Note: the PDK is modified. The flow below ran on ASAP7 with modified .lib files, in which the cells' delays, pin capacitances and power were randomly rescaled. The results are therefore not those of the original ASAP7. The other PDK files (.lef, .gds, wire RC) are unchanged.

**config.mk**
```make
export PLATFORM = asap7
export DESIGN_NAME = freq_gate_ctrl
export DESIGN_NICKNAME = d
export VERILOG_FILES = /design/src/rtl/freq_gate_ctrl.sv
export SDC_FILE = /design/constraint.sdc
export NUM_CORES = 1
export LEC_CHECK = 0
export ABC_CLOCK_PERIOD_IN_PS = 1120
export BUFFER_PORTS_ARGS = -buffer_cell BUFx2_ASAP7_75t_R
export CORE_MARGIN = 1
export CORE_UTILIZATION = 44
export CORNER = TC
export DETAILED_ROUTE_END_ITERATION = 6
export PLACE_DENSITY = 0.6
export SLEW_MARGIN = 10
export SYNTH_ARGS = -nofsm -noshare
export SYNTH_HDL_FRONTEND = slang
export SYNTH_SLANG_ARGS = --single-unit
export TC_NLDM_LIB_FILES = /design/modified/asap7sc7p5t_AO_RVT_TT_nldm_211120.lib /design/modified/asap7sc7p5t_INVBUF_RVT_TT_nldm_220122.lib /design/modified/asap7sc7p5t_OA_RVT_TT_nldm_211120.lib /design/modified/asap7sc7p5t_SIMPLE_RVT_TT_nldm_211120.lib /design/modified/asap7sc7p5t_SEQ_RVT_TT_nldm_220123.lib
```
**constraint.sdc**
```tcl
# times in ps, capacitances in fF
create_clock -name fpga_clk -period 1120 [get_ports fpga_clk]
set_input_delay 224 -clock fpga_clk [delete_from_list [all_inputs] [get_ports fpga_clk]]
set_output_delay 224 -clock fpga_clk [all_outputs]
set_load 2 [all_outputs]
```
**src/rtl/freq_gate_ctrl.sv**
```systemverilog
// freq_gate_ctrl: measurement sequencer for the frequency meter.
// Owns the gate window and drives enable/clear/latch of the BCD edge counter.
// Optional feature: define FREQ_AUTORANGE_EN for automatic decade range stepping;
// without it the range follows range_sel, sampled when each gate is armed.
module freq_gate_ctrl #(
   parameter logic [23:0] GATE_BASE  = 24'd10_000,
   parameter logic [19:0] HOLD_TICKS = 20'd100_000,
   parameter logic [1:0]  RANGE_RST  = 2'd2
) (
   input  logic       fpga_clk,
   input  logic       reset,
   input  logic       tick_1us,
   input  logic       sig_edge,
   input  logic       carry_out,
   input  logic       msd_zero,
   input  logic       run,
   input  logic [1:0] range_sel,
   output logic       count_en,
   output logic       reset_ctr,
   output logic       latchit,
   output logic       gate_open,
   output logic [1:0] range,
   output logic       ovf
);

   typedef enum logic [2:0] {
      IDLE, CLEAR, ARM, GATE, EVAL, LATCH, HOLD
   } state_t;

   state_t      state;
   logic [23:0] gate_cnt;
   logic [19:0] hold_cnt;
   logic        ovf_seen;
   logic [1:0]  load_range;

`ifdef FREQ_AUTORANGE_EN
   logic [1:0] unused_range_sel;
   assign unused_range_sel = range_sel;
   assign load_range       = range;
`else
   logic unused_msd_zero;
   assign unused_msd_zero = msd_zero;
   assign load_range      = range_sel;
`endif

   // Gate length in us ticks for a decade range.
   function automatic logic [23:0] gate_len(input logic [1:0] r);
      case (r)
         2'd0:    return GATE_BASE;
         2'd1:    return GATE_BASE * 24'd10;
         2'd2:    return GATE_BASE * 24'd100;
         default: return GATE_BASE * 24'd1000;
      endcase
   endfunction

   // Edges pass straight through to the counter only while the gate is open.
   assign count_en = gate_open & sig_edge;

   // Sequencer; pulse outputs are raised on the transition into their state,
   // so each one is high exactly while the FSM sits in CLEAR / LATCH / GATE.
   always_ff @(posedge fpga_clk or posedge reset) begin
      if (reset) begin
         state     <= IDLE;
         gate_cnt  <= '0;
         hold_cnt  <= '0;
         ovf_seen  <= 1'b0;
         reset_ctr <= 1'b0;
         latchit   <= 1'b0;
         gate_open <= 1'b0;
         range     <= RANGE_RST;
         ovf       <= 1'b0;
      end else begin
         reset_ctr <= 1'b0;
         latchit   <= 1'b0;
         gate_open <= 1'b0;
         case (state)
            IDLE: begin
               if (run) begin
                  state     <= CLEAR;
                  reset_ctr <= 1'b1;
               end
            end
            CLEAR: begin
               ovf_seen <= 1'b0;
               state    <= run ? ARM : IDLE;
            end
            ARM: begin
               if (!run) begin
                  state <= IDLE;
               end else if (tick_1us) begin
                  gate_cnt  <= gate_len(load_range);
                  range     <= load_range;
                  gate_open <= 1'b1;
                  state     <= GATE;
               end
            end
            GATE: begin
               if (carry_out) ovf_seen <= 1'b1;
               if (!run) begin
                  state <= IDLE;
               end else if (tick_1us && gate_cnt == 24'd1) begin
                  state <= EVAL;
               end else begin
                  gate_open <= 1'b1;
                  if (tick_1us) gate_cnt <= gate_cnt - 24'd1;
               end
            end
            EVAL: begin
               if (!run) begin
                  state <= IDLE;
`ifdef FREQ_AUTORANGE_EN
               end else if (ovf_seen && range != 2'd0) begin
                  // Overflowed on a longer gate: shorten and re-measure without latching.
                  range     <= range - 2'd1;
                  reset_ctr <= 1'b1;
                  state     <= CLEAR;
               end else begin
                  if (!ovf_seen && msd_zero && range != 2'd3) range <= range + 2'd1;
                  latchit <= 1'b1;
                  state   <= LATCH;
               end
`else
               end else begin
                  latchit <= 1'b1;
                  state   <= LATCH;
               end
`endif
            end
            LATCH: begin
               ovf      <= ovf_seen;
               hold_cnt <= HOLD_TICKS;
               state    <= HOLD;
            end
            HOLD: begin
               if (tick_1us) begin
                  if (hold_cnt == 20'd1) begin
                     if (run) begin
                        reset_ctr <= 1'b1;
                        state     <= CLEAR;
                     end else begin
                        state <= IDLE;
                     end
                  end else begin
                     hold_cnt <= hold_cnt - 20'd1;
                  end
               end
            end
            default: state <= IDLE;
         endcase
      end
   end

endmodule
```
**asap7_excerpts/config.mk**
```make
# Excerpt of asap7/config.mk
# The design's config.mk overrides what is set with ?=.
export DONT_USE_CELLS          = *x1p*_ASAP7* *xp*_ASAP7*
export DONT_USE_CELLS          += SDF* ICG*
export MIN_ROUTING_LAYER       ?= M2
export MIN_CLK_ROUTING_LAYER   ?= M4
export MAX_ROUTING_LAYER       ?= M7
```
**asap7_excerpts/tech.lef**
```lef
# Excerpt of asap7/lef/asap7_tech_1x_201209.lef
LAYER M1
  TYPE ROUTING ;
  DIRECTION VERTICAL ;
  PITCH 0.036 ;
  WIDTH 0.018 ;
END M1
LAYER M2
  TYPE ROUTING ;
  DIRECTION HORIZONTAL ;
  WIDTH 0.018 ;
  PITCH 0.045 0.036 ;
END M2
LAYER M3
  TYPE ROUTING ;
  DIRECTION VERTICAL ;
  PITCH 0.036 ;
  WIDTH 0.018 ;
END M3
LAYER M4
  TYPE ROUTING ;
  DIRECTION HORIZONTAL ;
  PITCH 0.048 ;
  WIDTH 0.024 ;
END M4
LAYER M5
  TYPE ROUTING ;
  DIRECTION VERTICAL ;
  PITCH 0.048 ;
  WIDTH 0.024 ;
END M5
LAYER M6
  TYPE ROUTING ;
  DIRECTION HORIZONTAL ;
  PITCH 0.064 ;
  WIDTH 0.032 ;
END M6
LAYER M7
  TYPE ROUTING ;
  DIRECTION VERTICAL ;
  PITCH 0.064 ;
  WIDTH 0.032 ;
  TYPE ROUTING ;
  DIRECTION VERTICAL ;
END M7
# Excerpt of asap7/lef/asap7sc7p5t_28_R_1x_220121a.lef
SITE asap7sc7p5t
  CLASS CORE ;
  SIZE 0.054 BY 0.270 ;
END asap7sc7p5t
```
**asap7_excerpts/setRC.tcl**
```tcl
# Excerpt of asap7/setRC.tcl
# kohm/um and fF/um, for estimates until the routed wires are extracted.
set_layer_rc -layer M2 -resistance 4.62311E-02 -capacitance 1.84542E-01
set_layer_rc -layer M3 -resistance 3.63251E-02 -capacitance 1.53955E-01
set_layer_rc -layer M4 -resistance 2.03083E-02 -capacitance 1.89434E-01
set_layer_rc -layer M5 -resistance 1.93005E-02 -capacitance 1.71593E-01
set_layer_rc -layer M6 -resistance 1.18619E-02 -capacitance 1.76146E-01
set_layer_rc -layer M7 -resistance 1.25311E-02 -capacitance 1.47030E-01
set_wire_rc -signal -resistance 3.23151E-02 -capacitance 1.73323E-01
set_wire_rc -clock -resistance 5.13971E-02 -capacitance 1.44549E-01
```
**asap7_excerpts/modified/cells.lib**
```liberty
/* Modified .lib (not the original ASAP7 values) */
/* An excerpt, not the whole library; the values are the modified ones that the flow read. Cells:
   for some kinds of gate, the type with the most instances after synthesis of the first run. It
   also covers part of the worst setup path after layout of the first run. Some of that path's arcs
   have their delay table, with only the index points near the path's slews and loads. Where several
   tables fit an arc's edges, the slowest sets its delay; tables that set no delay on this path are
   left out. Further tables are examples, with their first few index points only. All files have the
   units and conditions of the first. Other cells, attributes and tables are omitted. */
/* /design/modified/asap7sc7p5t_AO_RVT_TT_nldm_211120.lib (modified) */
library (asap7sc7p5t_AO_RVT_TT_nldm_211120) {
  delay_model : table_lookup;
  capacitive_load_unit (1,ff);
  leakage_power_unit : "1pW";
  time_unit : "1ps";
  voltage_unit : "1V";
  nom_voltage : 0.7;
  lu_table_template (delay_template_7x7_x1) {
    variable_1 : input_net_transition;
    variable_2 : total_output_net_capacitance;
  }
  power_lut_template (power_template_7x7_x1) {
    variable_1 : input_transition_time;
    variable_2 : total_output_net_capacitance;
  }
  cell (AO21x1_ASAP7_75t_R) {
    area : 0.08748;
    leakage_power () {
      value : 328.812;
    }
    pin (Y) {
      direction : output;
      function : "(A1 * A2) + (B)";
      timing () {
        related_pin : "B";
        timing_sense : positive_unate;
        timing_type : combinational;
        when : "(!A1 * A2)";
        cell_fall (delay_template_7x7_x1) {
          index_1 ("20, 40");
          index_2 ("0.72, 1.44, 2.88");
          values ( \
            "45.296, 50.8734, 60.5743", \
            "53.2527, 59.0182, 68.8767" \
          );
        }
      }
      internal_power () {
        related_pin : "B";
        when : "(!A1 * !A2)";
        rise_power (power_template_7x7_x1) {
          index_1 ("5, 10, 20");
          index_2 ("0.72, 1.44");
          values ( \
            "0.0636754, 0.0662294", \
            "0.0610546, 0.0634643", \
            "0.0584867, 0.0605176" \
          );
        }
      }
    }
    pin (A1) {
      direction : input;
      capacitance : 0.544905;
    }
    pin (A2) {
      direction : input;
      capacitance : 0.55862;
    }
    pin (B) {
      direction : input;
      capacitance : 0.559322;
    }
  }
}
/* /design/modified/asap7sc7p5t_INVBUF_RVT_TT_nldm_220122.lib (modified) */
library (asap7sc7p5t_INVBUF_RVT_TT_nldm_211120) {
  lu_table_template (delay_template_7x7_x1) {
    variable_1 : input_net_transition;
    variable_2 : total_output_net_capacitance;
  }
  cell (BUFx2_ASAP7_75t_R) {
    area : 0.0729;
    leakage_power () {
      value : 195.089;
    }
    pin (Y) {
      direction : output;
      function : "A";
      timing () {
        related_pin : "A";
        timing_sense : positive_unate;
        timing_type : combinational;
        cell_rise (delay_template_7x7_x1) {
          index_1 ("5, 10");
          index_2 ("1.44, 2.88, 5.76");
          values ( \
            "34.1068, 40.7845, 52.8176", \
            "37.687, 44.2244, 56.478" \
          );
        }
      }
    }
    pin (A) {
      direction : input;
      capacitance : 0.512908;
    }
  }
  cell (INVx1_ASAP7_75t_R) {
    area : 0.04374;
    leakage_power () {
      value : 137.106;
    }
    pin (Y) {
      direction : output;
      function : "!A";
      timing () {
        related_pin : "A";
        timing_sense : negative_unate;
        timing_type : combinational;
        cell_rise (delay_template_7x7_x1) {
          index_1 ("80, 160");
          index_2 ("1.44, 2.88, 5.76");
          values ( \
            "41.6225, 57.3362, 80.393", \
            "56.691, 78.5303, 110.661" \
          );
        }
      }
    }
    pin (A) {
      direction : input;
      capacitance : 0.464946;
    }
  }
}
/* /design/modified/asap7sc7p5t_OA_RVT_TT_nldm_211120.lib (modified) */
library (asap7sc7p5t_OA_RVT_TT_nldm_211120) {
  lu_table_template (delay_template_7x7_x1) {
    variable_1 : input_net_transition;
    variable_2 : total_output_net_capacitance;
  }
  cell (OA211x2_ASAP7_75t_R) {
    area : 0.11664;
    pin (Y) {
      direction : output;
      function : "(A1 * B * C) + (A2 * B * C)";
      timing () {
        related_pin : "B";
        timing_sense : positive_unate;
        timing_type : combinational;
        when : "(A1 * A2 * C)";
        cell_fall (delay_template_7x7_x1) {
          index_1 ("80, 160");
          index_2 ("1.44, 2.88");
          values ( \
            "95.5693, 101.893", \
            "128.459, 135.634" \
          );
        }
      }
    }
    pin (A1) {
      direction : input;
      capacitance : 0.468568;
    }
    pin (A2) {
      direction : input;
      capacitance : 0.496232;
    }
    pin (B) {
      direction : input;
      capacitance : 0.37806;
    }
    pin (C) {
      direction : input;
      capacitance : 0.388276;
    }
  }
  cell (OA21x2_ASAP7_75t_R) {
    area : 0.10206;
    leakage_power () {
      value : 273.846;
    }
    pin (Y) {
      direction : output;
      function : "(A1 * B) + (A2 * B)";
    }
    pin (A1) {
      direction : input;
      capacitance : 0.532497;
    }
    pin (A2) {
      direction : input;
      capacitance : 0.561495;
    }
    pin (B) {
      direction : input;
      capacitance : 0.549748;
    }
  }
}
/* /design/modified/asap7sc7p5t_SIMPLE_RVT_TT_nldm_211120.lib (modified) */
library (asap7sc7p5t_SIMPLE_RVT_TT_nldm_211120) {
  lu_table_template (delay_template_7x7_x1) {
    variable_1 : input_net_transition;
    variable_2 : total_output_net_capacitance;
  }
  power_lut_template (power_template_7x7_x1) {
    variable_1 : input_transition_time;
    variable_2 : total_output_net_capacitance;
  }
  cell (AND3x1_ASAP7_75t_R) {
    area : 0.08748;
    leakage_power () {
      value : 188.421;
    }
    pin (Y) {
      direction : output;
      function : "(A * B * C)";
      timing () {
        related_pin : "B";
        timing_sense : positive_unate;
        timing_type : combinational;
        cell_rise (delay_template_7x7_x1) {
          index_1 ("40, 80, 160");
          index_2 ("11.52, 23.04, 46.08");
          values ( \
            "85.2141, 136.575, 239.106", \
            "92.4422, 143.829, 246.377", \
            "101.976, 153.804, 256.307" \
          );
        }
      }
      internal_power () {
        related_pin : "C";
        rise_power (power_template_7x7_x1) {
          index_1 ("5, 10, 20");
          index_2 ("0.72, 1.44, 2.88");
          values ( \
            "0.0548054, 0.0571961, 0.0597656", \
            "0.0530032, 0.0552843, 0.0578692", \
            "0.0503462, 0.0524159, 0.0536999" \
          );
        }
      }
    }
    pin (A) {
      direction : input;
      capacitance : 0.442316;
    }
    pin (B) {
      direction : input;
      capacitance : 0.414761;
    }
    pin (C) {
      direction : input;
      capacitance : 0.414217;
    }
  }
  cell (NAND2x1_ASAP7_75t_R) {
    area : 0.08748;
    leakage_power () {
      value : 145.977;
    }
    pin (Y) {
      direction : output;
      function : "(!A) + (!B)";
      timing () {
        related_pin : "A";
        timing_sense : negative_unate;
        timing_type : combinational;
        cell_rise (delay_template_7x7_x1) {
          index_1 ("5, 10");
          index_2 ("0.72, 1.44");
          values ( \
            "18.7826, 24.1478", \
            "21.8874, 27.4287" \
          );
        }
      }
    }
    pin (A) {
      direction : input;
      capacitance : 1.00008;
    }
    pin (B) {
      direction : input;
      capacitance : 1.00023;
    }
  }
  cell (NOR2x1_ASAP7_75t_R) {
    area : 0.08748;
    leakage_power () {
      value : 114.067;
    }
    pin (Y) {
      direction : output;
      function : "(!A * !B)";
    }
    pin (A) {
      direction : input;
      capacitance : 1.0314;
    }
    pin (B) {
      direction : input;
      capacitance : 1.0477;
    }
  }
  cell (NOR2x2_ASAP7_75t_R) {
    area : 0.1458;
    pin (Y) {
      direction : output;
      function : "(!A * !B)";
      timing () {
        related_pin : "B";
        timing_sense : negative_unate;
        timing_type : combinational;
        cell_fall (delay_template_7x7_x1) {
          index_1 ("20, 40, 80");
          index_2 ("23.04, 46.08");
          values ( \
            "59.2926, 105.311", \
            "68.0081, 113.951", \
            "86.0193, 132.148" \
          );
        }
      }
    }
    pin (A) {
      direction : input;
      capacitance : 1.98871;
    }
    pin (B) {
      direction : input;
      capacitance : 2.11235;
    }
  }
  cell (OR3x1_ASAP7_75t_R) {
    area : 0.08748;
    leakage_power () {
      value : 213.379;
    }
    pin (Y) {
      direction : output;
      function : "(A) + (B) + (C)";
      timing () {
        related_pin : "A";
        timing_sense : positive_unate;
        timing_type : combinational;
        cell_rise (delay_template_7x7_x1) {
          index_1 ("5, 10");
          index_2 ("0.72, 1.44, 2.88");
          values ( \
            "23.5493, 28.966, 39.2598", \
            "26.5153, 31.9218, 42.2318" \
          );
        }
      }
    }
    pin (A) {
      direction : input;
      capacitance : 0.514613;
    }
    pin (B) {
      direction : input;
      capacitance : 0.481164;
    }
    pin (C) {
      direction : input;
      capacitance : 0.481413;
    }
  }
  cell (TIEHIx1_ASAP7_75t_R) {
    area : 0.04374;
    leakage_power () {
      value : 1.2188;
    }
    pin (H) {
      direction : output;
      function : "1";
    }
  }
  cell (XNOR2x2_ASAP7_75t_R) {
    area : 0.16038;
    leakage_power () {
      value : 309.863;
    }
    pin (Y) {
      direction : output;
      function : "(A * B) + (!A * !B)";
      timing () {
        related_pin : "A";
        timing_sense : positive_unate;
        timing_type : combinational;
        when : "B";
        cell_rise (delay_template_7x7_x1) {
          index_1 ("5, 10, 20");
          index_2 ("1.44, 2.88, 5.76");
          values ( \
            "25.6957, 30.0322, 37.4794", \
            "27.0505, 31.3865, 38.8352", \
            "29.6885, 34.0101, 41.431" \
          );
        }
      }
    }
    pin (A) {
      direction : input;
      capacitance : 0.778124;
    }
    pin (B) {
      direction : input;
      capacitance : 0.752278;
    }
  }
}
/* /design/modified/asap7sc7p5t_SEQ_RVT_TT_nldm_220123.lib (modified) */
library (asap7sc7p5t_SEQ_RVT_TT_nldm_220123) {
  lu_table_template (delay_template_7x7) {
    variable_1 : input_net_transition;
    variable_2 : total_output_net_capacitance;
  }
  power_lut_template (passive_power_template_7x1) {
    variable_1 : input_transition_time;
  }
  cell (DFFASRHQNx1_ASAP7_75t_R) {
    area : 0.37908;
    leakage_power () {
      value : 770.442;
    }
    pin (QN) {
      direction : output;
      function : "IQN";
      timing () {
        related_pin : "CLK";
        timing_sense : non_unate;
        timing_type : rising_edge;
        cell_fall (delay_template_7x7) {
          index_1 ("80, 160");
          index_2 ("5.76, 11.52");
          values ( \
            "128.528, 156.443", \
            "142.989, 170.881" \
          );
        }
      }
    }
    pin (CLK) {
      direction : input;
      capacitance : 0.435125;
      internal_power () {
        when : "(!D * !RESETN * !SETN * !QN)";
        rise_power (passive_power_template_7x1) {
          index_1 ("5, 10, 20");
          values ( \
            "0.18424, 0.182235, 0.178867" \
          );
        }
      }
    }
    pin (D) {
      direction : input;
      capacitance : 0.527978;
    }
    pin (RESETN) {
      direction : input;
      capacitance : 0.695403;
    }
    pin (SETN) {
      direction : input;
      capacitance : 1.01468;
    }
    ff (IQN,IQNN) {
      clear : "!SETN";
      clocked_on : "CLK";
      next_state : "!D";
      preset : "!RESETN";
    }
  }
}
```
(results with the modified .lib)
# The excerpt's cells in the synthesized netlist of the first run
[synth_cells_by_type]
columns = ["cell_type", "count", "area_um2"]
rows = [
  ["DFFASRHQNx1", 54, 20.470],
  ["INVx1", 34, 1.487],
  ["AND3x1", 29, 2.537],
  ["AO21x1", 25, 2.187],
  ["NAND2x1", 23, 2.012],
  ["OA21x2", 21, 2.143],
  ["OR3x1", 15, 1.312],
  ["BUFx2", 14, 1.021],
  ["NOR2x1", 9, 0.787],
  ["XNOR2x2", 6, 0.962],
  ["OA211x2", 5, 0.583],
  ["NOR2x2", 1, 0.146],
  ["TIEHIx1", 1, 0.044],
  ["types not in the excerpt (20)", 112, 12.874],
  ["total", 349, 48.566],
]

# Slew, load and delay along the final worst setup path of the first run
# Loads are pin plus wire capacitance. Wire resistance can move a delay away from a plain table lookup.
[layout_launch]
path_kind = "register to register"
launch_clock_arrival_ps = 131.6
[layout_path_arcs]
columns = ["cell_type", "arc", "edges", "wire_delay_in_ps", "in_slew_ps", "output_load_fF", "cell_delay_ps", "out_arrival_ps"]
rows = [
  ["DFFASRHQNx1", "CLK -> QN", "rise -> fall", 0.0, 102.3, 8.13, 143.4, 275.0],
  ["INVx1", "A -> Y", "fall -> rise", 1.1, 96.8, 3.59, 67.8, 344.0],
  ["AND3x1", "B -> Y", "rise -> rise", 0.2, 81.8, 17.54, 116.8, 461.0],
  ["AND4x1", "A -> Y", "rise -> rise", 1.7, 189.7, 5.54, 89.1, 551.8],
  ["NOR2x2", "B -> Y", "rise -> fall", 0.5, 66.6, 24.98, 78.9, 631.2],
  ["OA211x2", "B -> Y", "fall -> fall", 9.2, 135.9, 0.69, 114.9, 755.4],
  ["AO21x1", "B -> Y", "fall -> fall", 0.1, 25.8, 0.57, 46.4, 801.8],
]
[layout_capture]
arrival_ps = 801.9
required_time_ps = 1249.5
path_slack_ps = 447.7

(results with the modified .lib)
==> reports/qor.txt, run 1 <==
Largest net degree at the start of global routing: 31
Placed cells: 471
Vias per std cell: 7.02
Dpl hpwl: 600 um
Worst-case clock buffer depth: 2
Reg clk slew, reported paths: 102 ps
Min-Delay Path Depth: 1
Ant. Diodes: 0
Placeable Area: 107 um^2
M3 wire length: 411 um
Fillcell total: 589
Final worst slack: 448 ps
Setup crit end kind: flop
CP arrival: 802 ps
Sequential fraction of the synthesis area: 42.1%
PortBufs: 14
Mapped cell area: 48.6 um^2
Post-synthesis simple-gate area fraction: 26.4%
Compound-gate portion of the synthesized area: 20.1%
Crit share post-route: 60.0%
Yosys warning total: 1
Skew-Pair Late Insertion Delay: 132 ps
Final hold vios: 0
Total gr overflow: 0
Boundary Pins: 16
Slew HR: 28.0%
Post-Synthesis Cells: 349
Max Cap Viol: 0
DR WL M4: 59 um
Place WS: 480 ps
Die Y: 12.5 um
Area occupied by registers: 20.5 um^2
Adder-cell share of the synthesized area: 0%
Setup_tns: 0 ps
Via count: 3,362
Htree depth: 2
DRT iter0 DRCs: 69
Tightest Pin Transition: 230 ps
Die width: 12.5 um
CTS Sinks: 54
CTS Buf Count: 5
DR pass1 iterations: 4
Detail Route Antenna Nets: 0
Starting density of the core: 45.2%
Non-Filler Instances: 479
Largest family of logic cells by synthesized area: simple AND/OR/NAND/NOR gates
P per Cell Area: 3270 nW/um^2
DRC: 0
Maximum VDD drop: 0.00136 V
Worst r2r path cells: 6
Minimum clock period after layout: 672 ps
Critical path startpoint category: flop
Yosys reg bits: 54
Site Rows: 38
HP Class: flop to flop
Post-Route Utilization: 49.3%
CTS tree: done
First-pass GRT wire length: 1.41 mm
Distinct cell type count after synthesis: 33
Post-Syn Area per Cell: 0.139 um^2
CTS Root Cell: BUFx2
Static leakage: 73.8 nW
Fin. max-slew vios: 0
Share of layout cells above drive strength 1: 21.3%
Layout Nets: 411
Gr usage total: 7.04%
R2r startpoint: state[1]
Vias in the first global route: 2,971
WL final: 855 um
Setup Skew: 15.6 ps
Area grow syn2layout: 9.04%
CP Data Required Time: 1250 ps
Die area: 156 um^2
Hold path endpoint: gate_cnt[4]
Xor-xnor portion of the synthesized cell area: 3.96%
Outcome: complete, no violations
Worst r2r dst: gate_cnt[15]
Multi-input logic area: 24.6 um^2
Unrepaired setup endpoints after global routing: no
Fmax: 1.49 GHz
Hold-fix buffers, CTS: 0
PostCTS Resize Cnt: 0
Post-CTS Setup Repair Bufs: 0
Setup CP Type: flop to flop
Final setup vio count: 0
M2 WL: 369 um
DR WL/cell: 1.78 um
Placer Congestion: 0.538
Hold path start: gate_cnt[4]
FF-to-FF setup slack: 448 ps
Critical path peak fanout: 30
## placed cells by master, fill, tap and decap left out, types with 2 or more instances in the layout
| master | n |
|---|---|
| AND2x2 | 13 |
| AND3x1 | 29 |
| AND4x1 | 20 |
| AND5x1 | 11 |
| AO21x1 | 25 |
| AO22x1 | 2 |
| AOI211x1 | 2 |
| AOI21x1 | 15 |
| BUFx2 | 19 |
| BUFx3 | 2 |
| DFFASRHQNx1 | 54 |
| INVx1 | 33 |
| INVx4 | 2 |
| NAND2x1 | 23 |
| NOR2x1 | 9 |
| OA211x2 | 5 |
| OA21x2 | 21 |
| OAI21x1 | 13 |
| OAI22x1 | 4 |
| OR2x2 | 6 |
| OR3x1 | 15 |
| OR4x1 | 5 |
| TIEHIx1 | 54 |
| XNOR2x2 | 6 |
| XOR2x2 | 6 |
## worst max-delay path by stage
stage	from	endpoint	slack [ps]	depth (start not counted)
6_report	state[1]	gate_cnt[15]	448	6
5_1_grt	state[1]	gate_cnt[15]	434	6
4_1_cts	state[1]	gate_cnt[15]	460	6
3_5_place_dp	state[0]	gate_cnt[15]	480	6
3_3_place_gp	state[1]	gate_cnt[15]	478	6
2_1_floorplan	tick_1us	hold_cnt[7]	561	6
## stage by stage
stage | hold slack (ps) | area [um^2] | power [mW]
after floorplan | 82.0 | 50.9 | 0.142
after global placement | 86.8 | 52.3 | 0.150
after detailed placement | 86.7 | 52.3 | 0.151
after CTS | 85.9 | 53.0 | 0.174
after global routing | 88.3 | 53.0 | 0.182
final | 85.1 | 53.0 | 0.173
## layout make-up
class / instances / share of cell area, %
Timing Repair Buffer: 16 / 2.26
Tie cell: 54 / 4.46
Tap cell: 76 / 4.19
Clock inverter: 3 / 0.551
Sequential cell: 54 / 38.7
Clock buffer: 5 / 0.688
Inverter: 34 / 2.84
Multi-Input combinational cell: 237 / 46.4
## registers in the layout, indices dropped and copies added, names as in the netlist
name / count
range: 2
ovf: 1
gate_open: 1
state: 3
latchit: 1
reset_ctr: 1
gate_cnt: 24
hold_cnt: 20
ovf_seen: 1
## report_power, final
part           total (mW)  switching (mW)  leakage, nW  internal [mW]
Clock              0.0230          0.0185         1.45        0.00449
Sequential         0.0780          0.0232         24.3         0.0548
Combinational      0.0720          0.0443         48.1         0.0277
## cell families (layout without fill, tap and decap cells)
logic type / after synthesis / count (layout)
flip-flops: 54 / 54
XOR/XNOR: 12 / 12
AO/OA/AOI/OAI: 90 / 90
AND/OR/NAND/NOR: 135 / 135
other: 1 / 54
buffers and inverters: 57 / 58
## metal layers
layer / global-route usage, % / share of wire, % / vias to the layer above
M1: - / - / 1279
M2: 17.4 / 43 / 1934
M3: 13.8 / 48 / 135
M4: 1.74 / 6.9 / 14
M5: 1.56 / 1.6 / 0
M6: 0 / 0 / 0
M7: 0 / 0 / -
## cell usage after synthesis, drive strengths merged
| master | n | share of area (%) |
|---|---|---|
| AOI211 | 2 | 0.72 |
| OR2 | 6 | 1.1 |
| XOR2 | 6 | 2.0 |
| INV | 34 | 3.1 |
| AOI22 | 1 | 0.30 |
| AO32 | 1 | 0.24 |
| OAI21 | 13 | 3.1 |
| NAND2 | 23 | 4.1 |
| OA22 | 1 | 0.30 |
| AO22 | 2 | 0.54 |
| AND5 | 12 | 3.2 |
| BUF | 23 | 4.1 |
| OA21 | 21 | 4.4 |
| XNOR2 | 6 | 2.0 |
| TIEHI | 1 | 0.090 |
| AND3 | 30 | 5.4 |
| OAI22 | 4 | 1.2 |
| AO21 | 25 | 4.5 |
| OR3 | 15 | 2.7 |
| AND2 | 13 | 2.3 |
| DFFASRHQN | 54 | 42 |
| OA211 | 5 | 1.2 |
| OR4 | 5 | 1.1 |
| NAND3 | 1 | 0.33 |
| AND4 | 20 | 4.2 |
| NOR2 | 10 | 1.9 |
| AOI21 | 15 | 3.6 |
## critical path: stages (launching register included)
cell and delay, ps:
DFFASRHQNx1 143, INVx1 68, AND3x1 117, AND4x1 89, NOR2x2 79, OA211x2 115, AO21x1 46
(Power assumes the default switching activity.)
==> run 2: changes to the inputs <==
--- a/config.mk
+++ b/config.mk
@@ -5,7 +5,8 @@
 export SDC_FILE = /design/constraint.sdc
 export NUM_CORES = 1
 export LEC_CHECK = 0
-export ABC_CLOCK_PERIOD_IN_PS = 1120
+export ABC_AREA = 1
+export ABC_CLOCK_PERIOD_IN_PS = 655
 export BUFFER_PORTS_ARGS = -buffer_cell BUFx2_ASAP7_75t_R
 export CORE_MARGIN = 1
 export CORE_UTILIZATION = 44
==> constraint.sdc (replaced) <==
# times in ps, capacitances in fF
create_clock -name fpga_clk -period 655 [get_ports fpga_clk]
set_input_delay 131 -clock fpga_clk [delete_from_list [all_inputs] [get_ports fpga_clk]]
set_output_delay 131 -clock fpga_clk [all_outputs]
set_load 2 [all_outputs]
(results with the modified .lib)
==> reports/qor.txt, run 2 <==
Setup CP Type: flop to flop
Tightest Pin Transition: 220 ps (-10.3 ps)
Vias in the first global route: 3,735 (+26%)
Largest Register: gate_cnt
Post-Syn Area per Cell: 0.124 um^2 (-11%)
First-pass GRT wire length: 1.73 mm (+22%)
DR pass1 iterations: 4 (unchanged)
CTS tree: done
Distinct cell type count after synthesis: 27 (-18%)
Most common cell after layout, fill and taps aside: NOR2x1
Boundary Pins: 16 (unchanged)
Crit share post-route: 94.0% (+34 points)
Reg clk slew, reported paths: 62 ps (-40 ps)
Detail Route Antenna Nets: 0 (unchanged)
Fmax: 1.62 GHz (+9.1%)
Total gr overflow: 0 (unchanged)
Setup Skew: 10.9 ps (-4.64 ps)
Share of layout cells above drive strength 1: 24.8% (+3.4 points)
Setup crit end kind: flop
Fillcell total: 752 (+28%)
Final Power: 0.451 mW (+160%)
Worst-case clock buffer depth: 2 (unchanged)
Area grow syn2layout: 8.02%
Post-synth ARST share: 100% (unchanged)
Outcome: complete, no violations
Post-CTS Setup Repair Bufs: 0 (unchanged)
Via count: 3,907 (+16%)
DR WL M4: 51 um (-14%)
Skew-Pair Late Insertion Delay: 132 ps (about the same)
Ant. Diodes: 0 (unchanged)
WL final: 1.02 mm (+19%)
P per Cell Area: 6940 nW/um^2 (+110%)
Gr usage total: 6.96% (-0.080 points)
CP Data Required Time: 791 ps (-459 ps)
Sequential fraction of the synthesis area: 34.0% (-8.1 points)
M2 WL: 410 um (+11%)
Die area: 188 um^2 (+20%)
Most numerous cell in the Yosys netlist: NOR2x1
Slew HR: 31.2% (+3.2 points)
Hold-fix buffers, CTS: 0 (unchanged)
Place WS: 28.0 ps (-452 ps)
CTS Sinks: 54 (unchanged)
HP Class: primary input to asynchronous set/reset pin
Top cells by count, synth: 96 x NOR2x1, 59 x AND3x1, 55 x AND2x2, 55 x INVx1, 54 x DFFASRHQNx1
Dpl cell area: 64.3 um^2 (+23%)
PortBufs: 14 (unchanged)
Largest net degree at the start of global routing: 33 (+6.5%)
Placer Congestion: 0.505 (-6.0%)
Die width: 13.7 um (+9.5%)
M3 wire length: 535 um (+30%)
Post-Synthesis Cells: 485 (+39%)
Setup_tns: 0 ps (unchanged)
Critical path startpoint category: flop
Yosys warning total: 1 (unchanged)
Htree depth: 2 (unchanged)
Max reg flops: 24 (unchanged)
Mapped cell area: 60.2 um^2 (+24%)
Placeable Area: 135 um^2 (+26%)
Area fraction of the dominant cell type after synthesis: 34.0% (-8.1 points)
Minimum clock period after layout: 616 ps (-56.3 ps)
DRT iter0 DRCs: 34 (-51%)
CP arrival: 752 ps (-50 ps)
Yosys reg bits: 54 (unchanged)
Static leakage: 90.7 nW (+23%)
Layout Nets: 557 (+36%)
Fin. max-slew vios: 0 (unchanged)
Site Rows: 43 (+13%)
Final hold vios: 0 (unchanged)
Die Y: 13.7 um (+9.5%)
Vias per std cell: 6.15 (-12%)
Most frequent cells in the layout: 96 x NOR2x1, 59 x AND3x1, 55 x AND2x2
DRC: 0 (unchanged)
Synth area leaders: DFFASRHQNx1 34%, NOR2x1 14%, OAI21x1 9.1%
Unrepaired setup endpoints after global routing: no
CTS Root Cell: BUFx4
Max Cap Viol: 0 (unchanged)
Maximum VDD drop: 0.00185 V (+36%)
DR WL/cell: 1.60 um (-10%)
Dpl hpwl: 755 um (+26%)
Final setup vio count: 0 (unchanged)
Largest registers: gate_cnt (24), hold_cnt (20), state (3)
Starting density of the core: 44.4% (-0.75 points)
Finished Cell Area: 65.0 um^2 (+23%)
Final worst slack: 39.0 ps (-409 ps)
Main synth FF type: DFFASRHQNx1
Critical path peak fanout: 23 (-23%)
Area leader, netlist: DFFASRHQNx1
PostCTS Resize Cnt: 0 (unchanged)
CTS Buf Count: 5 (unchanged)
-- run 2: power breakdown --
group          internal [mW]  switching, mW  leakage [nW]
registers             0.0971         0.0411          23.4
clock network         0.0114         0.0316          1.54
logic                 0.0922          0.177          65.7
total                  0.201          0.250          90.7
-- run 2: metrics by stage --
| stage | std cells | util (%) | hold slack [ps] |
|---|---|---|---|
| after floorplan | 538 | - | 82.9 |
| after global placement | 627 | 47.4 | 87.0 |
| after detailed placement | 627 | 47.4 | 87.1 |
| after CTS | 635 | 48.0 | 50.1 |
| after global routing | 635 | 48.0 | 47.6 |
| final | 635 | 48.0 | 51.2 |
-- run 2: cells by family (layout without fill, tap and decap cells) --
kind of cell	after synthesis	after routing	synth area share (%)
compound gates	90	90	16.9
xor+xnor	15	15	4.00
buf+inv	91	102	9.74
flops	54	54	34.0
other cells	1	54	0.0727
simple gates	234	234	35.2
-- run 2: area by class of cell --
cell class,count,area [um^2],share of cell area [%]
Multi-Input combinational cell,339,33.8,52.0
Sequential cell,54,20.5,31.5
Inverter,77,3.78,5.81
Tap cell,86,2.51,3.86
Tie cell,54,2.36,3.63
Timing Repair Buffer,17,1.34,2.06
Clock buffer,5,0.510,0.785
Clock inverter,3,0.233,0.359
-- run 2: path summary, 6_finish.rpt --
check	to	from	slack [ps]	cells past startpoint
setup / recovery	gate_cnt[23]	state[0]	39	7
hold / removal	gate_cnt[5]	reset	51	2
setup reg to reg	gate_cnt[23]	state[0]	39	7
hold reg to reg	gate_cnt[9]	gate_cnt[9]	85	1
max in group asynchronous	hold_cnt[8]	reset	432	3
min in group fpga_clk	range[0]	range_sel[0]	55	2
-- run 2: critical path, cell delays in order, from the launching register on --
cell         delay [ps]
DFFASRHQNx1         113
INVx1                43
AND3x1               77
AND3x1              113
NOR2x2              124
INVx2                89
AND2x2               43
NOR2x1               14
-- run 2: per-layer routing --
metal  vias up  track usage, %  share of wire [%]
M2        2172            15.4                 40
M5           0            1.74                2.0
M3         115            15.0                 53
M1        1602               -                  -
M4          18            1.50                5.0
M7           -               0                  0
M6           0               0                  0
==> run 3: changes to the inputs <==
--- a/config.mk
+++ b/config.mk
@@ -6,13 +6,14 @@
 export NUM_CORES = 1
 export LEC_CHECK = 0
 export ABC_AREA = 1
-export ABC_CLOCK_PERIOD_IN_PS = 655
+export ABC_CLOCK_PERIOD_IN_PS = 670
 export BUFFER_PORTS_ARGS = -buffer_cell BUFx2_ASAP7_75t_R
 export CORE_MARGIN = 1
 export CORE_UTILIZATION = 44
 export CORNER = TC
 export DETAILED_ROUTE_END_ITERATION = 6
 export PLACE_DENSITY = 0.6
+export SETUP_SLACK_MARGIN = 5.0
 export SLEW_MARGIN = 10
 export SYNTH_ARGS = -nofsm -noshare
 export SYNTH_HDL_FRONTEND = slang
==> constraint.sdc (replaced) <==
# times in ps, capacitances in fF
create_clock -name fpga_clk -period 670 [get_ports fpga_clk]
set_input_delay 134 -clock fpga_clk [delete_from_list [all_inputs] [get_ports fpga_clk]]
set_output_delay 134 -clock fpga_clk [all_outputs]
set_load 2 [all_outputs]
(results with the modified .lib)
==> reports/qor.txt, run 3 (synthesis results as in run 2) <==
Crit share post-route: 85.7% (-8.4 points)
Ant. Diodes: 0 (unchanged)
Static leakage: 91.0 nW (+0.32%)
Reg clk slew, reported paths: 60 ps (-2 ps)
Setup Skew: 9.15 ps (-1.80 ps)
Most frequent cells in the layout: 96 x NOR2x1, 59 x AND3x1, 55 x INVx1, 55 x AND2x2
Vias in the first global route: 3,701 (-0.91%)
Worst r2r path cells: 7 (unchanged)
Site Rows: 43 (unchanged)
CP startpoint: state[0]
DRT iter0 DRCs: 28 (-18%)
Fmax: 1.74 GHz (+7.3%)
WL final: 1.03 mm (+0.59%)
Vias per std cell: 6.29 (+2.2%)
CTS Root Cell: BUFx4
Gr usage total: 6.89% (-0.063 points)
PostCTS Resize Cnt: 0 (unchanged)
Finished Cell Area: 65.1 um^2 (+0.13%)
Die area: 188 um^2 (unchanged)
CTS Sinks: 54 (unchanged)
DR pass1 iterations: 2 (-2)
CP Data Required Time: 805 ps (+14 ps)
DR top layer: M5
Slew HR: 29.5% (-1.7 points)
Largest Register: gate_cnt
Critical path startpoint category: flop
M2 WL: 417 um (+1.7%)
First-pass GRT wire length: 1.71 mm (-1.1%)
Unrepaired setup endpoints after global routing: no
HP Class: primary input to asynchronous set/reset pin
Largest registers: gate_cnt (24), hold_cnt (20), state (3)
Dpl hpwl: 763 um (+1.1%)
Fin. max-slew vios: 0 (unchanged)
R2r startpoint: state[0]
Post-Route Utilization: 48.1% (+0.065 points)
Critical path peak fanout: 23 (unchanged)
Largest net degree at the start of global routing: 34 (+3.0%)
Worst-case clock buffer depth: 2 (unchanged)
Detail Route Antenna Nets: 0 (unchanged)
Placeable Area: 135 um^2 (unchanged)
Htree depth: 2 (unchanged)
CP arrival: 709 ps (-42 ps)
Final Power: 0.440 mW (-2.4%)
Setup_tns: 0 ps (unchanged)
Die width: 13.7 um (unchanged)
CTS tree: done
DR WL M4: 50 um (-2.0%)
M3 wire length: 534 um (-0.19%)
Skew-Pair Late Insertion Delay: 129 ps (-3 ps)
Most common cell after layout, fill and taps aside: NOR2x1
Tightest Pin Transition: 226 ps (+5.53 ps)
FF-to-FF setup slack: 96 ps (+57 ps)
Outcome: complete, no violations
Final hold vios: 0 (unchanged)
PortBufs: 14 (unchanged)
Worst r2r dst: gate_cnt[23]
DRC: 0 (unchanged)
Setup crit end kind: flop
Setup CP Type: flop to flop
Hold slack: 58.2 ps (+7.01 ps)
Layout Nets: 558 (+0.18%)
Critical Path End: gate_cnt[23]
Post-CTS Setup Repair Bufs: 0 (unchanged)
Hold-fix buffers, CTS: 0 (unchanged)
Boundary Pins: 16 (unchanged)
Minimum clock period after layout: 574 ps (-41.8 ps)
CTS Buf Count: 5 (unchanged)
Total gr overflow: 0 (unchanged)
Placer Congestion: 0.508 (+0.55%)
P per Cell Area: 6760 nW/um^2 (-2.5%)
Final setup vio count: 0 (unchanged)
Max Cap Viol: 0 (unchanged)
Share of layout cells above drive strength 1: 24.7% (-0.045 points)
Dpl cell area: 64.3 um^2 (+0.14%)
Max reg flops: 24 (unchanged)
Starting density of the core: 44.4% (unchanged)
Area grow syn2layout: 8.17%
DR WL/cell: 1.61 um (+0.43%)
Die Y: 13.7 um (unchanged)
Maximum VDD drop: 0.00168 V (-9.5%)
Via count: 3,998 (+2.3%)
## run 3: cell types whose count changed in the layout (fill, tap and decap cells not counted)
cell	before	now
BUFx3	2	3
INVx1	54	55
INVx2	22	21
INVx5	1	0
INVx6	1	2
## run 3: final cells by class
type	count	area [um^2]
fill	751	70.3
multi-input combinational	339	33.8
sequential	54	20.5
inverter	77	3.78
tap	86	2.51
tie	54	2.36
timing repair buffer	18	1.43
clock buffer	5	0.510
clock inverter	3	0.233
## run 3: how the worst min path moves through the flow
stage	endpoint	startpoint	depth (start not counted)	slack, ps
2_1_floorplan	gate_cnt[9]	gate_cnt[9]	1	83
3_3_place_gp	gate_cnt[9]	gate_cnt[9]	1	87
3_5_place_dp	gate_cnt[9]	gate_cnt[9]	1	89
4_1_cts	ovf_seen	carry_out	4	53
5_1_grt	ovf_seen	carry_out	4	52
6_report	gate_cnt[18]	reset	2	58
## run 3: critical path: stages (launching register included)
cell,delay (ps)
DFFASRHQNx1,114
INVx1,46
AND3x1,79
AND3x1,89
NOR2x2,102
INVx2,86
AND2x2,43
NOR2x1,14
## run 3: metal layers
metal | up-vias | GRT usage, %
M1 | 1604 | -
M2 | 2254 | 15.2
M3 | 122 | 14.8
M4 | 18 | 1.66
M5 | 0 | 1.76
M6 | 0 | 0
M7 | - | 0
## run 3: stage by stage
step | instances | worst slack, ps
finish | 636 | 95.8
global route | 636 | 75.3
CTS | 636 | 100
detailed placement | 628 | 71.9
global placement | 628 | 75.7
floorplan | 538 | 210
## run 3: where the power goes
group	internal (mW)	switching [mW]	leakage (nW)
clock	0.0112	0.0306	1.54
sequential	0.0949	0.0403	23.4
combinational	0.0901	0.173	66.0
total	0.196	0.244	91.0
